==> src/rtl/pmem_arbiter_if.sv <==
// Port bundle for pmem_arbiter: fetch and data requesters plus the physical memory line port.
// The slave modport is the arbiter's view; master is the core/memory side that surrounds it.
interface pmem_arbiter_if;
  logic         imem_read;
  logic [15:0]  imem_address;
  logic         imem_resp;
  logic [127:0] imem_rdata;

  logic         dmem_read;
  logic         dmem_write;
  logic [15:0]  dmem_address;
  logic [127:0] dmem_wdata;
  logic         dmem_resp;
  logic [127:0] dmem_rdata;

  logic         pmem_read;
  logic         pmem_write;
  logic [15:0]  pmem_address;
  logic [127:0] pmem_wdata;
  logic         pmem_resp;
  logic [127:0] pmem_rdata;

  modport slave (
    input  imem_read, imem_address, dmem_read, dmem_write, dmem_address, dmem_wdata,
           pmem_resp, pmem_rdata,
    output imem_resp, imem_rdata, dmem_resp, dmem_rdata,
           pmem_read, pmem_write, pmem_address, pmem_wdata
  );

  modport master (
    output imem_read, imem_address, dmem_read, dmem_write, dmem_address, dmem_wdata,
           pmem_resp, pmem_rdata,
    input  imem_resp, imem_rdata, dmem_resp, dmem_rdata,
           pmem_read, pmem_write, pmem_address, pmem_wdata
  );
endinterface

==> src/rtl/pmem_arbiter.sv <==
// Shares one physical memory line port between fetch (imem) and data (dmem) requesters.
// Define ARB_ROUND_ROBIN_EN for alternating grants; default is dmem priority with a starvation limit.
module pmem_arbiter #(
    parameter int STARVE_LIMIT = 4
) (
    input  logic         clk,
    input  logic         rst_n,
    pmem_arbiter_if.slave bus,
    output logic [1:0]   state_dbg
);

    typedef enum logic [1:0] {
        IDLE    = 2'd0,
        SERVE_I = 2'd1,
        SERVE_D = 2'd2
    } state_e;

    // Handshake: each requester holds its strobe until its one-cycle resp; pmem strobes are
    // held from the latched op until pmem_resp, and resp is only routed to the granted side.
    state_e         state_q, state_d;
    logic [15:0]    addr_q, addr_d;
    logic [127:0]   wdata_q, wdata_d;
    logic           rd_q, rd_d;
    logic           wr_q, wr_d;
    logic           imem_req, dmem_req, imem_wins;

`ifdef ARB_ROUND_ROBIN_EN
    logic           last_d_q, last_d_d;

    assign imem_wins = last_d_q;
`else
    localparam logic [3:0] LIMIT = 4'(STARVE_LIMIT);
    logic [3:0]     starve_cnt_q, starve_cnt_d;

    assign imem_wins = (starve_cnt_q == LIMIT);
`endif

    assign imem_req = bus.imem_read;
    assign dmem_req = bus.dmem_read | bus.dmem_write;

    always_comb begin
        state_d = state_q;
        addr_d  = addr_q;
        wdata_d = wdata_q;
        rd_d    = rd_q;
        wr_d    = wr_q;
`ifdef ARB_ROUND_ROBIN_EN
        last_d_d = last_d_q;
`else
        starve_cnt_d = starve_cnt_q;
`endif
        case (state_q)
            IDLE: begin
                if (dmem_req && !(imem_req && imem_wins)) begin
                    state_d = SERVE_D;
                    addr_d  = bus.dmem_address;
                    wdata_d = bus.dmem_wdata;
                    // A simultaneous read+write is resolved as a write.
                    wr_d    = bus.dmem_write;
                    rd_d    = ~bus.dmem_write;
`ifdef ARB_ROUND_ROBIN_EN
                    last_d_d = 1'b1;
`else
                    if (imem_req && (starve_cnt_q < LIMIT)) starve_cnt_d = starve_cnt_q + 4'd1;
`endif
                end else if (imem_req) begin
                    state_d = SERVE_I;
                    addr_d  = bus.imem_address;
                    wdata_d = '0;
                    rd_d    = 1'b1;
                    wr_d    = 1'b0;
`ifdef ARB_ROUND_ROBIN_EN
                    last_d_d = 1'b0;
`else
                    starve_cnt_d = '0;
`endif
                end
            end
            SERVE_I, SERVE_D: begin
                if (bus.pmem_resp) begin
                    state_d = IDLE;
                    addr_d  = '0;
                    wdata_d = '0;
                    rd_d    = 1'b0;
                    wr_d    = 1'b0;
                end
            end
            default: state_d = IDLE;
        endcase
    end

    always_ff @(posedge clk) begin
        if (!rst_n) begin
            state_q <= IDLE;
            addr_q  <= '0;
            wdata_q <= '0;
            rd_q    <= 1'b0;
            wr_q    <= 1'b0;
`ifdef ARB_ROUND_ROBIN_EN
            last_d_q <= 1'b0;
`else
            starve_cnt_q <= '0;
`endif
        end else begin
            state_q <= state_d;
            addr_q  <= addr_d;
            wdata_q <= wdata_d;
            rd_q    <= rd_d;
            wr_q    <= wr_d;
`ifdef ARB_ROUND_ROBIN_EN
            last_d_q <= last_d_d;
`else
            starve_cnt_q <= starve_cnt_d;
`endif
        end
    end

    assign bus.pmem_read    = rd_q;
    assign bus.pmem_write   = wr_q;
    assign bus.pmem_address = addr_q;
    assign bus.pmem_wdata   = wdata_q;
    assign bus.imem_resp    = (state_q == SERVE_I) & bus.pmem_resp;
    assign bus.dmem_resp    = (state_q == SERVE_D) & bus.pmem_resp;
    assign bus.imem_rdata   = bus.pmem_rdata;
    assign bus.dmem_rdata   = bus.pmem_rdata;
    assign state_dbg        = state_q;

    a_no_rw_conflict: assert property (@(posedge clk) disable iff (!rst_n)
        !(bus.dmem_read && bus.dmem_write));

endmodule

==> src/flat_wrapper.sv <==
// flat-port wrapper written by rule: the top's interface ports become plain ports
module pmem_arbiter_flat 
#(
    parameter int STARVE_LIMIT = 4
)
  (clk, rst_n, state_dbg, bus_imem_read, bus_imem_address, bus_dmem_read, bus_dmem_write, bus_dmem_address, bus_dmem_wdata, bus_pmem_resp, bus_pmem_rdata, bus_imem_resp, bus_imem_rdata, bus_dmem_resp, bus_dmem_rdata, bus_pmem_read, bus_pmem_write, bus_pmem_address, bus_pmem_wdata);
  pmem_arbiter_if bus_i ();
  input  logic clk;
  input  logic rst_n;
  output logic [1:0] state_dbg;
  input wire logic [$bits(bus_i.imem_read)-1:0] bus_imem_read;
  input wire logic [$bits(bus_i.imem_address)-1:0] bus_imem_address;
  input wire logic [$bits(bus_i.dmem_read)-1:0] bus_dmem_read;
  input wire logic [$bits(bus_i.dmem_write)-1:0] bus_dmem_write;
  input wire logic [$bits(bus_i.dmem_address)-1:0] bus_dmem_address;
  input wire logic [$bits(bus_i.dmem_wdata)-1:0] bus_dmem_wdata;
  input wire logic [$bits(bus_i.pmem_resp)-1:0] bus_pmem_resp;
  input wire logic [$bits(bus_i.pmem_rdata)-1:0] bus_pmem_rdata;
  output wire logic [$bits(bus_i.imem_resp)-1:0] bus_imem_resp;
  output wire logic [$bits(bus_i.imem_rdata)-1:0] bus_imem_rdata;
  output wire logic [$bits(bus_i.dmem_resp)-1:0] bus_dmem_resp;
  output wire logic [$bits(bus_i.dmem_rdata)-1:0] bus_dmem_rdata;
  output wire logic [$bits(bus_i.pmem_read)-1:0] bus_pmem_read;
  output wire logic [$bits(bus_i.pmem_write)-1:0] bus_pmem_write;
  output wire logic [$bits(bus_i.pmem_address)-1:0] bus_pmem_address;
  output wire logic [$bits(bus_i.pmem_wdata)-1:0] bus_pmem_wdata;
  assign bus_i.imem_read = bus_imem_read;
  assign bus_i.imem_address = bus_imem_address;
  assign bus_i.dmem_read = bus_dmem_read;
  assign bus_i.dmem_write = bus_dmem_write;
  assign bus_i.dmem_address = bus_dmem_address;
  assign bus_i.dmem_wdata = bus_dmem_wdata;
  assign bus_i.pmem_resp = bus_pmem_resp;
  assign bus_i.pmem_rdata = bus_pmem_rdata;
  assign bus_imem_resp = bus_i.imem_resp;
  assign bus_imem_rdata = bus_i.imem_rdata;
  assign bus_dmem_resp = bus_i.dmem_resp;
  assign bus_dmem_rdata = bus_i.dmem_rdata;
  assign bus_pmem_read = bus_i.pmem_read;
  assign bus_pmem_write = bus_i.pmem_write;
  assign bus_pmem_address = bus_i.pmem_address;
  assign bus_pmem_wdata = bus_i.pmem_wdata;
  pmem_arbiter #(.STARVE_LIMIT(STARVE_LIMIT)) u_core (.clk(clk), .rst_n(rst_n), .bus(bus_i), .state_dbg(state_dbg));
endmodule
==> config.mk <==
export PLATFORM = asap7
export DESIGN_NAME = pmem_arbiter_flat
export DESIGN_NICKNAME = d
export VERILOG_FILES = /design/src/rtl/pmem_arbiter_if.sv /design/src/rtl/pmem_arbiter.sv /design/src/flat_wrapper.sv
export SDC_FILE = /design/constraint.sdc
export NUM_CORES = 1
export LEC_CHECK = 0
export BUFFER_PORTS_ARGS = -buffer_cell BUFx3_ASAP7_75t_R
export CORE_AREA = 1 1 22.9 23.1
export CORNER = TC
export CTS_BUF_LIST = BUFx16f_ASAP7_75t_R
export CTS_CLUSTER_SIZE = 12
export DETAILED_ROUTE_END_ITERATION = 8
export DIE_AREA = 0 0 23.9 24.1
export MAX_ROUTING_LAYER = M5
export PLACE_DENSITY = 0.57
export SKIP_CTS_REPAIR_TIMING = 1
export SYNTH_ARGS = -nofsm -noshare
export SYNTH_HDL_FRONTEND = slang
export SYNTH_SLANG_ARGS = --single-unit
==> constraint.sdc <==
# times in ps, capacitances in fF
create_clock -name clk -period 630 [get_ports clk]
set_clock_uncertainty 15 [all_clocks]
set_input_delay 189 -clock clk [delete_from_list [all_inputs] [get_ports clk]]
set_output_delay 189 -clock clk [all_outputs]
set_load 3 [all_outputs]
=== Word level (Yosys, flattened, before mapping) ===
Cells that the tools add are included.

* Output and inout port bits: 406
* Input port bits: 294
* Bits in registers: 152

* Add/sub/neg operators: 1
* Order comparisons: 1
* Muxes and demuxes: 22
* Reductions and logical operators: 11
* Bitwise logic cells: 4
* Equality and inequality tests: 6

{| class="wikitable"
|+ Operators by type and width
! operator !! number
|-
| $mux 128 || 3
|-
| $pmux 128 s2 || 1
|-
| $mux 16 || 3
|-
| $pmux 16 s2 || 1
|-
| $mux 4 || 3
|-
| $mux 2 || 3
|-
| $reduce_and 3->1 || 2
|-
| $mux 1 || 5
|-
| $add 4x1->4 const B || 1
|-
| $eq 4x3->1 const B || 1
|-
| $lt 4x3->1 const B || 1
|-
| $ne 2x2->1 const B || 2
|-
| $pmux 1 s2 || 2
|-
| $pmux 2 s2 || 1
|-
| $reduce_bool 2->1 || 2
|-
| $logic_and 1x1->1 || 3
|-
| $ne 3x2->1 const B || 1
|-
| $and 1x1->1 || 2
|-
| $eq 2x1->1 const B || 1
|-
| $eq 2x2->1 const B || 1
|-
| $logic_not 2->1 || 1
|-
| $reduce_and 2->1 || 1
|-
| $reduce_or 2->1 || 1
|-
| $logic_not 1->1 || 1
|-
| other kinds (2) || 2
|}

=== Depth between registers and ports, before layout ===
* Depth in word-level cells: 6
* Gate-level depth with buffers: 7
* Mapped depth without buffers: 5

=== Worst setup path before layout ===
Ideal clock, no wire load.

* Path kind: input to output
* Start point: in bus_pmem_resp
* End point: out bus_dmem_resp
* Stages: 3
* Arrival time: 252.1 ps
* Buffers on the path: 0
* Slack: 173.9 ps
* Path through: INVx1 -> OR3x1 -> INVx2

* Cells in the longest elaborated chain, start to end: 1

{| class="wikitable"
|+ RTL lines
! element !! line !! RTL
|-
| start: declaration || flat_wrapper.sv:17 || <nowiki>input wire logic [$bits(bus_i.pmem_resp)-1:0] bus_pmem_resp;</nowiki>
|-
| $and 1x1->1 || pmem_arbiter.sv:123 || <nowiki>assign bus.dmem_resp = (state_q == SERVE_D) & bus.pmem_resp;</nowiki>
|-
| end: declaration || flat_wrapper.sv:21 || <nowiki>output wire logic [$bits(bus_i.dmem_resp)-1:0] bus_dmem_resp;</nowiki>
|}

No other way between the ends.

=== Worst setup path in the final report ===
Same ends and word-level chain as after synthesis.

==> results_dict.tcl <==
set metrics [dict create \
    status "finished, final reports clean" \
    worst_setup_path_start_kind "input pin" \
    critical-path-slowest-cell "OR3x1" \
    setup_viol 0 \
    routed_wirelength_normalized_by_instance_count_microns 2.656 \
    cp_max_fo 3 \
    worstSkewPairLatency_ps 68 \
    drt_pass1_iterations 4 \
    die_width_microns 23.90 \
    post-place-ws_ps 131.1 \
    place.gp.congestion 0.5940 \
    number_of_placement_rows 81 \
    cts_made_buffers 17 \
    first_global_vias 6677 \
    final_antenna_net_count 0 \
    yosys.cell_types.count 30 \
    area_delta_synth_final_pct 16.88 \
    worst_hold_path_type "reg -> reg" \
    worst-endpoint-required_ps 426 \
    area_used_by_sequential_logic_in_the_layout_sq_um 44.32 \
    final_layout_size_suffix_gt1_share_pct 44.75 \
    r2r_setup_slack_ps 287 \
    critical_path_buf_inv_count 4 \
    clock.fmax_ghz 2.000 \
    max_stage_delay_ps 40 \
    rr_startpoint "u_core.starve_cnt_q[3]" \
    fraction_of_synthesis_flops_using_an_asynchronous_set_or_reset_pin_pct 0 \
    timing.critical_path.mode_cell "BUFx3" \
    grt_pass1_wl_microns 3886 \
    synth.cell_area_sq_um 99.68 \
    cell_pwr_density_nw_per_um2 7150 \
    timing.max_cap.violations 0 \
    syn_area_per_cell_sq_um 0.1202 \
    max_h_tree_level 4 \
    crit_chain "BUFx3 -> INVx1 -> OR3x1 -> INVx2 -> BUFx3" \
    synth_commonest_cells "BUFx2, DFFHQNx1, INVx1, AO32x1, AO22x1" \
    synthFlopType "DFFHQNx1" \
    period_needed_ps 500.0 \
    worst_case_reg_to_reg_path_depth 5 \
    worst-slew-pin-transition_ps 226.2 \
    ctsRootBufferMaster "BUFx16f" \
    ir_worst_vdd_mv 2.517 \
    multi_input_area_sq_um 25.12 \
    io_buffer_count 315 \
    synth_area_leaders "DFFHQNx1, BUFx2, AO32x1" \
    first_iter_violations 210 \
    detailroute.wirelength.m3_microns 895 \
    ys_ff_latch 152 \
    synth.net_count 1123 \
    grt_max_degree 75 \
    drcViolationCount 0 \
    power_leakage_nw 110.1 \
    grt_setup_unrepaired "false" \
    synthMostInstantiatedCell "BUFx2" \
    totalPowerFinal_mw 0.8330 \
    worst_endpoint_data_arrival_time_ps 296 \
    total_negative_slack_ps 0 \
    worstSetupEndpointType "primary output" \
    vias_per_cell 6.920 \
    initial_util_pct 20.84 \
    area_inside_the_core_boundary_sq_um 478.3 \
    dp.cells 1007 \
    slew_violations 0 \
    wl_m4_microns 592 \
    num_antenna_cells 0 \
    synthCells 829 \
    hold_path_depth 1 \
    gr-usage-all-layers_pct 7.282 \
    clkTransAtPathRegs_ps 13 \
    filler_cell_count 2008 \
    ioPinCount 700 \
    place.detailed.hpwl_microns 2092 \
    cts_num_sinks 152 \
    sum_of_routed_wire_segments_on_m2_microns 867 \
    totalWireLength_microns 2757 \
    critical_path_class "in -> out" \
    dieArea_sq_um 576.0 \
    final.period_utilization_pct 79.37 \
    synth.top_cell.area_share_pct 44.46 \
    setup_slack_ps 130.0 \
    synth.largest_area_cell "DFFHQNx1" \
    hold_end "u_core.starve_cnt_q[3]" \
    crit-reg2reg-capture "u_core.bus.pmem_wdata[21]" \
    crit_family "buffers and inverters" \
    slew_headroom_pct 29.32 \
    finalHoldWorstSlack_ps 47.65 \
    maximum_number_of_buffers_from_clock_root_to_sink 2 \
    hold_path.startpoint "u_core.starve_cnt_q[3]" \
    final_net_count 1158 \
    synth_warnings 1 \
    hold_viol 0 \
    final_cell_count_no_fill 1038 \
    grt_remaining_overflow 0 \
    vias 7183 \
    die_height_microns 24.10 \
    cts_tree "built" \
    seq_total_area_yosys_pct 44.46 \
]
[worst register-to-register path, stage by stage (launching register included)]
cell	delay, ps
DFFHQNx1	63
AND4x1	46
NAND2x2	30
AND3x1	31
BUFx6f	25
AO32x1	135
[registers in the layout, indices dropped and copies added, names as in the netlist]
signal and cells:
u_core.state_dbg 2, u_core.starve_cnt_q 4, u_core.bus.pmem_address 16, u_core.bus.pmem_wdata 128
u_core.bus.pmem_read 1, u_core.bus.pmem_write 1
[per-stage QoR]
stage          instance area, sq um  utilization, %
4_1_cts                       116.5           24.36
3_3_place_gp                  109.3           22.85
3_5_place_dp                  109.3           22.85
2_1_floorplan                 99.68               -
6_report                      116.5           24.36
5_1_grt                       116.5           24.36
[final cells by class]
| cell class | count | area share [%] |
|---|---|---|
| multi-input cells | 217 | 21.56 |
| clock inverters | 11 | 0.6883 |
| repair buffers | 322 | 24.33 |
| flip-flops and latches | 152 | 38.04 |
| well taps | 162 | 4.055 |
| clock buffers | 20 | 5.506 |
| inverters | 154 | 5.819 |
[worst max-delay path by stage]
stage                   from            end  slack (ps)  cells after the start
3_3_place_gp   bus_pmem_resp  bus_dmem_resp         131                      5
3_5_place_dp   bus_pmem_resp  bus_dmem_resp         131                      5
5_1_grt        bus_pmem_resp  bus_dmem_resp         124                      5
4_1_cts        bus_pmem_resp  bus_dmem_resp         131                      5
2_1_floorplan  bus_pmem_resp  bus_dmem_resp         174                      3
6_report       bus_pmem_resp  bus_dmem_resp         130                      5
[placed cells by master, fill, tap and decap left out, types with 2 or more instances in the layout]
cell type / netlist / layout
AND2x2: 20 / 20
AND3x1: 4 / 4
AND4x1: 2 / 2
AND5x1: 2 / 2
AO21x1: 5 / 5
AO22x1: 22 / 22
AO22x2: 10 / 10
AO32x1: 131 / 131
AOI211x1: 2 / 2
BUFx16f: 0 / 20
BUFx3: 2 / 319
BUFx6f: 13 / 3
DFFHQNx1: 152 / 152
INVx1: 152 / 154
INVx2: 1 / 5
INVx3: 1 / 3
INVx6: 0 / 2
NAND2x1: 3 / 3
OA21x2: 3 / 3
OR3x1: 3 / 3
[cell families after synthesis]
group	synth area share [%]
buf+inv	30.33
compound gates	21.28
flops	44.46
simple gates	3.759
xor+xnor	0.1609
[metal layers]
layer	vias to the layer above	GRT usage (%)	share of wire (%)
M1	2603	-	-
M2	3374	10.26	31
M3	601	7.431	32
M4	605	6.086	21
M5	0	5.004	15
M6	0	-	0
M7	-	-	0
[power by group]
part | total [mW] | switching [mW] | internal [mW]
Sequential | 0.328 | 0.00700 | 0.321
Combinational | 0.150 | 0.0758 | 0.0739
Clock | 0.356 | 0.132 | 0.224
Note: power is estimated with default switching activity, not from simulation.
